[src/rtl/coin_acceptor.sv]
// rtl/coin_acceptor.sv - coin-gate sensor conditioning, width classification and pulse generation
//
// Purpose: synchronises and debounces the coin-gate optical sensor, measures the
// blocked-beam width of each coin and emits one registered pulse per coin.
// Ports:
//   sys_clk    in   system clock, rising edge
//   sysRstN    in   asynchronous active-low reset
//   piSense    in   raw sensor, async, 1 = beam blocked
//   piInhibit  in   1 = valid coins are rejected
//   poHalf     out  one-cycle pulse, 0.5 coin accepted
//   poOne      out  one-cycle pulse, 1.0 coin accepted
//   poReject   out  one-cycle pulse, fire reject flap
//   poJam      out  level, coin jammed in gate
//   poBusy     out  level, state != IDLE
module coin_acceptor #(
  parameter int DEB_CYC  = 4,
  parameter int HALF_MIN = 20,
  parameter int HALF_MAX = 39,
  parameter int ONE_MIN  = 40,
  parameter int ONE_MAX  = 79,
  parameter int JAM_CYC  = 200,
  parameter int CNT_W    = 8
) (
  input  logic sys_clk,
  input  logic sysRstN,
  input  logic piSense,
  input  logic piInhibit,
  output logic poHalf,
  output logic poOne,
  output logic poReject,
  output logic poJam,
  output logic poBusy
);

  localparam int DEB_W = $clog2(DEB_CYC + 1);

  typedef enum logic [1:0] {
    ARM     = 2'd0,
    IDLE    = 2'd1,
    MEASURE = 2'd2,
    JAM     = 2'd3
  } state_e;

  logic             sync1_q, sync2_q;
  logic             sense_f_q, sense_f_d;
  logic [DEB_W-1:0] deb_cnt_q, deb_cnt_d;
  logic [CNT_W-1:0] cnt_q, cnt_d, cnt_inc;
  state_e           state_q, state_d;
  logic             half_q, half_d;
  logic             one_q, one_d;
  logic             rej_q, rej_d;
  logic             jam_q, jam_d;
  logic             busy_q, busy_d;
  logic             is_half, is_one;

  // Debounce: the filtered level follows sense_s only after DEB_CYC consecutive
  // disagreeing cycles; a single agreeing cycle restarts the count.
  always_comb begin
    deb_cnt_d = '0;
    sense_f_d = sense_f_q;
    if (sync2_q != sense_f_q) begin
      if (deb_cnt_q == DEB_W'(DEB_CYC - 1)) begin
        sense_f_d = ~sense_f_q;
      end else begin
        deb_cnt_d = deb_cnt_q + 1'b1;
      end
    end
  end

  assign cnt_inc = cnt_q + 1'b1;
  assign is_half = (cnt_q >= CNT_W'(HALF_MIN)) && (cnt_q <= CNT_W'(HALF_MAX));
  assign is_one  = (cnt_q >= CNT_W'(ONE_MIN))  && (cnt_q <= CNT_W'(ONE_MAX));

  always_comb begin
    state_d = state_q;
    cnt_d   = cnt_q;
    half_d  = 1'b0;
    one_d   = 1'b0;
    rej_d   = 1'b0;
    jam_d   = jam_q;
    case (state_q)
      ARM: begin
        // A coin already in the gate at reset is let through unpaid.
        if (!sense_f_q) state_d = IDLE;
      end
      IDLE: begin
        // IDLE is only entered with sense_f low, so a high level is a rising edge.
        // The count starts at 1 because this cycle is already the first high one.
        if (sense_f_q) begin
          cnt_d   = CNT_W'(1);
          state_d = MEASURE;
        end
      end
      MEASURE: begin
        if (!sense_f_q) begin
          state_d = IDLE;
          if (piInhibit)    rej_d  = 1'b1;
          else if (is_half) half_d = 1'b1;
          else if (is_one)  one_d  = 1'b1;
          else              rej_d  = 1'b1;
        end else begin
          cnt_d = cnt_inc;
          if (cnt_inc == CNT_W'(JAM_CYC)) begin
            state_d = JAM;
            jam_d   = 1'b1;
          end
        end
      end
      JAM: begin
        if (!sense_f_q) begin
          jam_d   = 1'b0;
          rej_d   = 1'b1;
          state_d = IDLE;
        end
      end
      default: state_d = ARM;
    endcase
  end

  assign busy_d = (state_d != IDLE);

  always_ff @(posedge sys_clk or negedge sysRstN) begin
    if (!sysRstN) begin
      sync1_q   <= 1'b1;
      sync2_q   <= 1'b1;
      sense_f_q <= 1'b1;
      deb_cnt_q <= '0;
      cnt_q     <= '0;
      state_q   <= ARM;
      half_q    <= 1'b0;
      one_q     <= 1'b0;
      rej_q     <= 1'b0;
      jam_q     <= 1'b0;
      busy_q    <= 1'b0;
    end else begin
      sync1_q   <= piSense;
      sync2_q   <= sync1_q;
      sense_f_q <= sense_f_d;
      deb_cnt_q <= deb_cnt_d;
      cnt_q     <= cnt_d;
      state_q   <= state_d;
      half_q    <= half_d;
      one_q     <= one_d;
      rej_q     <= rej_d;
      jam_q     <= jam_d;
      busy_q    <= busy_d;
    end
  end

  assign poHalf   = half_q;
  assign poOne    = one_q;
  assign poReject = rej_q;
  assign poJam    = jam_q;
  assign poBusy   = busy_q;

endmodule

[config.mk]
export PLATFORM = ihp-sg13g2
export DESIGN_NAME = coin_acceptor
export DESIGN_NICKNAME = d
export VERILOG_FILES = /design/src/rtl/coin_acceptor.sv
export SDC_FILE = /design/constraint.sdc
export NUM_CORES = 1
export LEC_CHECK = 0
export BUFFER_PORTS_ARGS = -buffer_cell sg13g2_buf_2
export CAP_MARGIN = 20
export CORE_AREA = 20 20 83 86
export DETAILED_ROUTE_END_ITERATION = 10
export DIE_AREA = 0 0 103 106
export GPL_ROUTABILITY_DRIVEN = 0
export PLACE_DENSITY = 0.82
export SYNTH_ARGS = -nofsm -noshare
export SYNTH_HDL_FRONTEND = slang
export SYNTH_SLANG_ARGS = --single-unit
[constraint.sdc]
create_clock -name sys_clk -period 1 [get_ports sys_clk]
set_input_delay 0.05 -clock sys_clk [delete_from_list [all_inputs] [get_ports sys_clk]]
set_output_delay 0.05 -clock sys_clk [all_outputs]
set_load 0.05 [all_outputs]
==> run_results.csv, run 1 <==
group,metric,value,unit
timing,fmax,1070,MHz
timing,setup_viol,0,
power_and_ir_drop,pwr_density_cell,1170,nW/um2
yosys,synth.avg_cell_area,16.8,um2
global_routing,grt_usage,0.0437,
finish,antenna_cells,0,
finish,fillers,198,
status,status,"finished clean",
route,wirelength,3110,um
yosys,ys_ff_latch,21,
route,wl_metal2,1680,um
route,drtAntennaViolNets,0,
timing,rsz0062_at_grt,"no",
route,drtPass1Iterations,4,
timing,fin_setup_tns,0,ps
placed_design,dpl_cell_area,2060,um2
route,wl_metal4,138,um
finish,layout.cells.non_filler,145,
timing,holdWs,69.9,ps
timing,layout_setup_ws,65.6,ps
route,wire_per_inst,21.5,um
critical_path,path_cells,"and3_1 > and4_1 > mux2_1 > nand3_1",
critical_path,cp-start-kind,"flop",
timing,slew_violations,0,
yosys,synthesis.nets,121,
critical_path,crit_path_max_incr_delay,220,ps
critical_path,slowest_stage,"dfrbpq_2",
global_routing,grt_pass1_wl,5100,um
timing,finalClockSkew,7.42,ps
cts,clock-sinks,21,
global_routing,gr-total-overflow,0,
power_and_ir_drop,p_comb_frac,0.281,
power_and_ir_drop,p_clk_frac,0.116,
placed_design,portBuffers,8,
placed_design,dp_hpwl,2380,um
critical_path,worst-path-buf-inv,0,
power_and_ir_drop,vdd_drop_max,0.0101,V
timing,tightest_slew,221,ps
global_routing,antenna_found_initial,0,
yosys,syn_area,1960,um2
placed_design,placed_cells,136,
critical_path,endpoint_kind,"flop",
cts,root_buffer,"buf_2",
critical_path,critical_path_required,1080,ps
route,wl_metal3,1300,um
die,coreArea,3770,um2
timing,drv_fanout,0,
cts,clk_pin_slew,70,ps
power_and_ir_drop,switching_share,0.300,
die,n_tap_cell,0,
die,start_util,0.520,
timing,period_share,0.934,
timing,fin_crit,934,ps
finish,final_common_cell,"dfrbpq_1",
timing,hold_viol_final,0,
critical_path,crit_fanout,5,
die,rows,16,
timing,max_slew_margin,0.912,
die,dieArea,10900,um2
yosys,yosysWarnings,1,
cts,cts_tree,"built",
die,die-height,106,um
power_and_ir_drop,p_switching,0.750,mW
critical_path,critical_path_depth,4,
die,ios,9,
cts,htree_num_levels,2,
finish,postLayoutCellArea,2140,um2
yosys,yosysSeqAreaShare,0.525,
route,num_vias,889,
route,drt_first_iter_violations,55,
yosys,syn-instance-count,117,
global_routing,grt_max_degree,9,
critical_path,critPathArrivalTime,1020,ps
power_and_ir_drop,leakage,114,nW
finish,drive_above_1_share,0.110,
finish,final_core_util,0.567,
route,remaining_drc_errors,0,
global_routing,grt_pass1_vias,883,
flow_run,maxCapViolations,0,
finish,layout.nets,148,
die,die_w,103,um
cts,clk_path_buf_depth,2,
cts,cts_setup_buffers,0,
critical_path,r2r_cells,4,
min_path,hold_class,"in2async",
placed_design,pre_cts_ws,69.7,ps
cts,numCtsBuffers,5,
yosys,yosys.cell_types.count,25,
route,vias_per_cell,6.13,
power_and_ir_drop,p_int,1.75,mW
critical_path,cp_top_family,"simple AND/OR/NAND/NOR gates",
power_and_ir_drop,p_total,2.50,mW
critical_path,critical_path_class,"reg2reg",
cts,insertion_delay,200,ps
finish,final_cell_mix,"dfrbpq_1 (19), buf_1 (18), o21ai_1 (15)",
power_and_ir_drop,pwr-share-seq,0.604,
finish,syn2layout_area_growth,9.07,%
route,routed.top_layer,"Metal4",
-- path summary, 6_finish.rpt --
kind / startpoint / to / slack (ps)
worst min-delay path: sysRstN / sync1_q / 70
min in group sys_clk: piInhibit / poOne / 70
max in group asynchronous: sysRstN / cnt_q[5] / 640
worst max-delay path: cnt_q[1] / cnt_q[6] / 70
worst min register to register: sync1_q / sync2_q / 210
worst max register to register: cnt_q[1] / cnt_q[6] / 70
-- timing repair --
item                       in CTS  in global routing
setup endpoints to repair       0                  1
hold endpoints to repair        1                  0
gates resized for setup         0                  2
hold buffers                    1                  0
-- sequential cells by signal, indices dropped and copies added (netlist names) --
register,count
cnt_q,8
deb_cnt_q,3
state_q,2
poBusy,1
poHalf,1
poJam,1
poOne,1
poReject,1
sense_f_q,1
sync1_q,1
sync2_q,1
-- metal layers --
metal,global-route usage,vias up
Metal2,0.119,394
Metal1,-,474
Metal4,0.00184,0
Metal3,0.0629,21
Metal5,0,-
-- cells in the mapped netlist --
cell type / n / area (um2)
nor2b_1: 4 / 36.3
nor3_1: 5 / 45.4
or2_1: 1 / 9.07
buf_1: 3 / 21.8
a21o_1: 1 / 12.7
buf_2: 1 / 9.07
nand2_1: 11 / 79.8
buf_8: 3 / 70.8
nor2_1: 10 / 72.6
and3_1: 1 / 12.7
nor4_1: 1 / 10.9
and4_1: 1 / 14.5
nand4_1: 2 / 21.8
buf_4: 1 / 14.5
xnor2_1: 2 / 29.0
o21ai_1: 15 / 136
dfrbpq_1: 21 / 1030
nand3b_1: 2 / 25.4
mux2_1: 3 / 54.4
a21oi_1: 8 / 72.6
a22oi_1: 4 / 43.4
nand2b_1: 3 / 27.2
inv_1: 4 / 21.8
and2_1: 1 / 9.07
nand3_1: 9 / 81.6
-- layout make-up --
| cell class | count | area, um2 | share of cell area |
|---|---|---|---|
| timing repair buffer | 28 | 229 | 0.107 |
| multi-input combinational | 84 | 795 | 0.372 |
| sequential | 21 | 1030 | 0.483 |
| inverter | 4 | 21.8 | 0.0102 |
| clock inverter | 3 | 16.3 | 0.00763 |
| clock buffer | 5 | 45.4 | 0.0212 |
-- cells by family after synthesis --
| family | Yosys count | share of synthesized area |
|---|---|---|
| muxes | 3 | 0.0278 |
| xor gates and xnor gates | 2 | 0.0148 |
| DFF | 21 | 0.525 |
| buffers and inverters | 12 | 0.0703 |
| AOI/OAI and AO/OA | 28 | 0.135 |
| and+or+nand+nor | 51 | 0.228 |
-- worst register-to-register path: cells and delay by family, from the launching register on --
| family | cells | stage delay [ps] |
|---|---|---|
| DFF | 1 | 220 |
| and+or+nand+nor | 3 | 420 |
| muxes | 1 | 170 |
-- power groups by stage --
| stage | Clock (mW) | Sequential (mW) | Combinational, mW |
|---|---|---|---|
| after floorplan | 0 | 1.55 | 0.444 |
| after global placement | 0 | 1.52 | 0.651 |
| after detailed placement | 0 | 1.52 | 0.687 |
| after CTS | 0.301 | 1.50 | 0.692 |
| after global routing | 0.335 | 1.52 | 0.777 |
| final | 0.290 | 1.51 | 0.702 |
No activity file was read; power rests on OpenSTA's default activity.
==> inputs of run 2 (changes only) <==
--- a/config.mk
+++ b/config.mk
@@ -12,6 +12,8 @@
 export DIE_AREA = 0 0 103 106
 export GPL_ROUTABILITY_DRIVEN = 0
 export PLACE_DENSITY = 0.82
+export SETUP_SLACK_MARGIN = 0.2
+export SLEW_MARGIN = 0
 export SYNTH_ARGS = -nofsm -noshare
 export SYNTH_HDL_FRONTEND = slang
 export SYNTH_SLANG_ARGS = --single-unit
==> run_results.csv, run 2 (same netlist as run 1, synthesis figures left out) <==
group,metric,value,unit
critical_path,cp-start-kind,"flop",
global_routing,gr-total-overflow,0,
timing,tightest_slew,170,ps
timing,setup_viol,0,
cts,numCtsBuffers,5,
die,die_w,103,um
cts,clk_path_buf_depth,2,
route,vias_per_cell,6.58,
flow_run,maxCapViolations,0,
finish,drive_above_1_share,0.281,
global_routing,grt_pass1_vias,930,
die,start_util,0.520,
timing,layout_setup_ws,116,ps
cts,root_buffer,"buf_2",
global_routing,antenna_found_initial,0,
route,remaining_drc_errors,0,
timing,holdWs,66.0,ps
critical_path,r2r_setup_slack,120,ps
timing,fmax,1130,MHz
critical_path,r2r_cells,6,
finish,layout.cells.non_filler,153,
route,drtPass1Iterations,4,
finish,largest_register_ffs,8,
critical_path,rr_startpoint,"cnt_q[2]",
cts,clk_pin_slew,70,ps
route,drtAntennaViolNets,0,
critical_path,critPathArrivalTime,970,ps
die,ios,9,
power_and_ir_drop,leakage,106,nW
die,die-height,106,um
finish,layout.nets,156,
die,rows,16,
cts,clock-sinks,21,
route,wirelength,3650,um
placed_design,placed_cells,133,
timing,drv_fanout,0,
critical_path,crit_fanout,4,
route,wire_per_inst,23.8,um
cts,htree_num_levels,2,
power_and_ir_drop,pwr_density_cell,1150,nW/um2
die,coreArea,3770,um2
finish,final_cell_mix,"buf_2 (21), o21ai_1 (15), buf_1 (14)",
timing,rsz0062_at_grt,"yes",
timing,hold_viol_final,0,
route,drt_first_iter_violations,129,
critical_path,endpoint_kind,"flop",
timing,slew_violations,0,
timing,period_share,0.884,
critical_path,critical_path_class,"reg2reg",
finish,final_common_cell,"buf_2",
finish,postLayoutCellArea,2330,um2
min_path,hold_class,"in2async",
timing,fin_setup_tns,0,ps
power_and_ir_drop,p_total,2.68,mW
global_routing,grt_pass1_wl,5570,um
cts,insertion_delay,200,ps
power_and_ir_drop,vdd_drop_max,0.00908,V
placed_design,portBuffers,8,
route,num_vias,1006,
finish,reg_top3,"cnt_q x8, deb_cnt_q x3, state_q x2",
finish,antenna_cells,0,
critical_path,reg2reg_to,"cnt_q[3]",
placed_design,dp_hpwl,2410,um
placed_design,pre_cts_ws,91.6,ps
finish,fillers,196,
finish,top_register,"cnt_q",
finish,final_core_util,0.616,
placed_design,dpl_cell_area,2040,um2
global_routing,grt_max_degree,9,
finish,syn2layout_area_growth,18.6,%
die,n_tap_cell,0,
timing,max_slew_margin,0.932,
cts,cts_tree,"built",
timing,fin_crit,884,ps
timing,finalClockSkew,8.83,ps
die,dieArea,10900,um2
critical_path,critical_path_required,1090,ps
status,status,"finished clean",
global_routing,grt_usage,0.0464,
[run 2: cell types whose count changed in the layout (fill, tap and decap cells not counted), sizes merged]
cell,delta
buf,+8
[run 2: how the worst max path moves through the flow]
stage,end,slack [ps],from,cells past startpoint
floorplan,cnt_q[6],120,cnt_q[0],5
global placement,cnt_q[6],120,cnt_q[0],4
detailed placement,cnt_q[6],90,cnt_q[0],4
CTS,cnt_q[6],130,cnt_q[1],4
global route,cnt_q[3],70,cnt_q[2],6
finish,cnt_q[3],120,cnt_q[2],6
[run 2: power breakdown]
part           internal (mW)  switching, mW  total [mW]
Combinational          0.357          0.497       0.854
Sequential              1.41          0.124        1.53
Clock                  0.109          0.186       0.295
Total                   1.88          0.807        2.68
[run 2: timing repair]
action                                  in CTS  in global routing
pin swaps                                    3                  6
hold buffers                                 1                  0
endpoints found under the setup margin      12                 13
endpoints found under the hold margin        1                  0
gates resized for setup                     10                 19
setup buffers                                5                  6
[run 2: layout make-up]
type / count / area (um2) / share of cell area
sequential: 21 / 1050 / 0.450
multi-input combinational: 84 / 824 / 0.354
timing repair buffer: 36 / 372 / 0.160
clock buffer: 5 / 45.4 / 0.0195
inverter: 4 / 21.8 / 0.00936
clock inverter: 3 / 16.3 / 0.00702
[run 2: critical path: stages, from the launching register on]
cell	delay, ps
dfrbpq_2	210
and3_2	150
buf_2	90
buf_8	70
a21oi_2	60
o21ai_1	120
o21ai_1	70
[run 2: per-layer routing]
metal   up-vias  wire length [um]  global-route usage  part of all wire
Metal4        0               197                   0             0.054
Metal2      478              1960               0.128              0.54
Metal5        -                 0                   0                 0
Metal1      491                 -                   -                 -
Metal3       37              1490              0.0671              0.41
==> inputs of run 3 (changes only) <==
--- a/config.mk
+++ b/config.mk
@@ -5,6 +5,7 @@
 export SDC_FILE = /design/constraint.sdc
 export NUM_CORES = 1
 export LEC_CHECK = 0
+export ABC_CLOCK_PERIOD_IN_PS = 1000
 export BUFFER_PORTS_ARGS = -buffer_cell sg13g2_buf_2
 export CAP_MARGIN = 20
 export CORE_AREA = 20 20 83 86
@@ -12,6 +13,7 @@
 export DIE_AREA = 0 0 103 106
 export GPL_ROUTABILITY_DRIVEN = 0
 export PLACE_DENSITY = 0.82
+export RECOVER_POWER = 25
 export SETUP_SLACK_MARGIN = 0.2
 export SLEW_MARGIN = 0
 export SYNTH_ARGS = -nofsm -noshare
==> run_results.csv, run 3 (same netlist as run 1, synthesis figures left out) <==
group,metric,value,unit
global_routing,gr-total-overflow,0,
power_and_ir_drop,pwr_density_cell,1150,nW/um2
critical_path,critical_path_class,"reg2reg",
finish,reg_top3,"cnt_q x8, deb_cnt_q x3, state_q x2",
critical_path,path_cells,"and3_2 > buf_2 > buf_8 > a21oi_2 > o21ai_1 > o21ai_1",
finish,layout.cells.non_filler,153,
timing,setup_viol,0,
placed_design,placed_cells,133,
timing,max_slew_margin,0.917,
route,num_vias,1006,
finish,largest_register_ffs,8,
finish,final_common_cell,"buf_2",
critical_path,r2r_cells,6,
critical_path,slowest_stage,"dfrbpq_2",
timing,rsz0062_at_grt,"yes",
power_and_ir_drop,vdd_drop_max,0.00908,V
finish,layout.nets,156,
global_routing,grt_usage,0.0464,
finish,syn2layout_area_growth,18.4,%
finish,final_cell_mix,"buf_2 (19), buf_1 (16), o21ai_1 (15)",
critical_path,worst-path-buf-inv,2,
die,start_util,0.520,
route,wirelength,3650,um
critical_path,cp-start-kind,"flop",
die,die_w,103,um
min_path,min_path_cells,4,
cts,clk_path_buf_depth,2,
placed_design,dp_hpwl,2410,um
critical_path,critical_path_depth,6,
timing,tightest_slew,208,ps
cts,root_buffer,"buf_2",
die,dieArea,10900,um2
critical_path,r2r_setup_slack,120,ps
cts,insertion_delay,200,ps
min_path,hold_class,"in2reg",
route,drtPass1Iterations,4,
finish,final_core_util,0.615,
finish,drive_above_1_share,0.268,
die,die-height,106,um
cts,clock-sinks,21,
cts,htree_num_levels,2,
finish,postLayoutCellArea,2320,um2
critical_path,endpoint_kind,"flop",
global_routing,grt_max_degree,9,
route,vias_per_cell,6.58,
cts,numCtsBuffers,5,
status,status,"finished clean",
timing,fin_setup_tns,0,ps
route,drt_first_iter_violations,129,
finish,antenna_cells,0,
placed_design,portBuffers,8,
die,ios,9,
global_routing,grt_pass1_wl,5570,um
power_and_ir_drop,leakage,106,nW
timing,fin_crit,884,ps
route,remaining_drc_errors,0,
critical_path,critical_path_required,1090,ps
global_routing,grt_pass1_vias,930,
placed_design,dpl_cell_area,2040,um2
critical_path,cp_top_family,"compound AO/OA/AOI/OAI gates",
route,drtAntennaViolNets,0,
critical_path,cpMostUsedCell,"o21ai_1",
route,wire_per_inst,23.8,um
power_and_ir_drop,p_total,2.68,mW
critical_path,critPathArrivalTime,970,ps
critical_path,crit_path_max_incr_delay,210,ps
die,rows,16,
timing,drv_fanout,0,
timing,finalClockSkew,8.82,ps
die,n_tap_cell,0,
flow_run,maxCapViolations,0,
timing,period_share,0.884,
critical_path,crit_fanout,4,
cts,clk_pin_slew,70,ps
timing,hold_viol_final,0,
finish,top_register,"cnt_q",
die,coreArea,3770,um2
global_routing,antenna_found_initial,0,
timing,slew_violations,0,
timing,fmax,1130,MHz
cts,cts_tree,"built",
## run 3: worst paths after layout
path,startpoint,end
max in group asynchronous,sysRstN,cnt_q[6]
hold reg to reg,sync1_q,sync2_q
setup reg to reg,cnt_q[2],cnt_q[3]
min in group asynchronous,sysRstN,state_q[1]
setup / recovery,cnt_q[2],cnt_q[3]
hold / removal,piInhibit,poOne
## run 3: per-layer routing
layer   global-route usage  vias up  wire length, um
Metal5                   0        -                0
Metal4                   0        0              197
Metal3              0.0671       37             1480
Metal2               0.128      478             1960
Metal1                   -      491                -
## run 3: what timing repair did
item	4_1_cts	5_1_grt
endpoints found under the hold margin	1	0
setup buffers	5	6
hold buffers	1	0
resized for setup	10	19
pin swaps	3	6
gates cloned	0	0
setup endpoints to repair	12	13
## run 3: worst register-to-register path, stage by stage, from the launching register on
cell,delay (ps)
dfrbpq_2,210
and3_2,150
buf_2,90
buf_8,70
a21oi_2,60
o21ai_1,120
o21ai_1,70
## run 3: layout make-up
class | count | area (um2)
Fill cell | 198 | 1450
Sequential cell | 21 | 1050
Multi-Input combinational cell | 84 | 824
Timing Repair Buffer | 36 | 368
Clock buffer | 5 | 45.4
Inverter | 4 | 21.8
Clock inverter | 3 | 16.3
## run 3: through the flow
step	hold slack, ps	worst slack (ps)
after floorplan	101	121
after global placement	158	124
after detailed placement	162	91.6
after CTS	71.0	130
after global routing	66.7	72.9
final	75.7	116
## run 3: power breakdown
| group | internal [mW] | switching [mW] | total [mW] |
|---|---|---|---|
| sequential | 1.41 | 0.123 | 1.53 |
| clock | 0.109 | 0.187 | 0.296 |
| combinational | 0.356 | 0.497 | 0.853 |
| total | 1.88 | 0.807 | 2.68 |
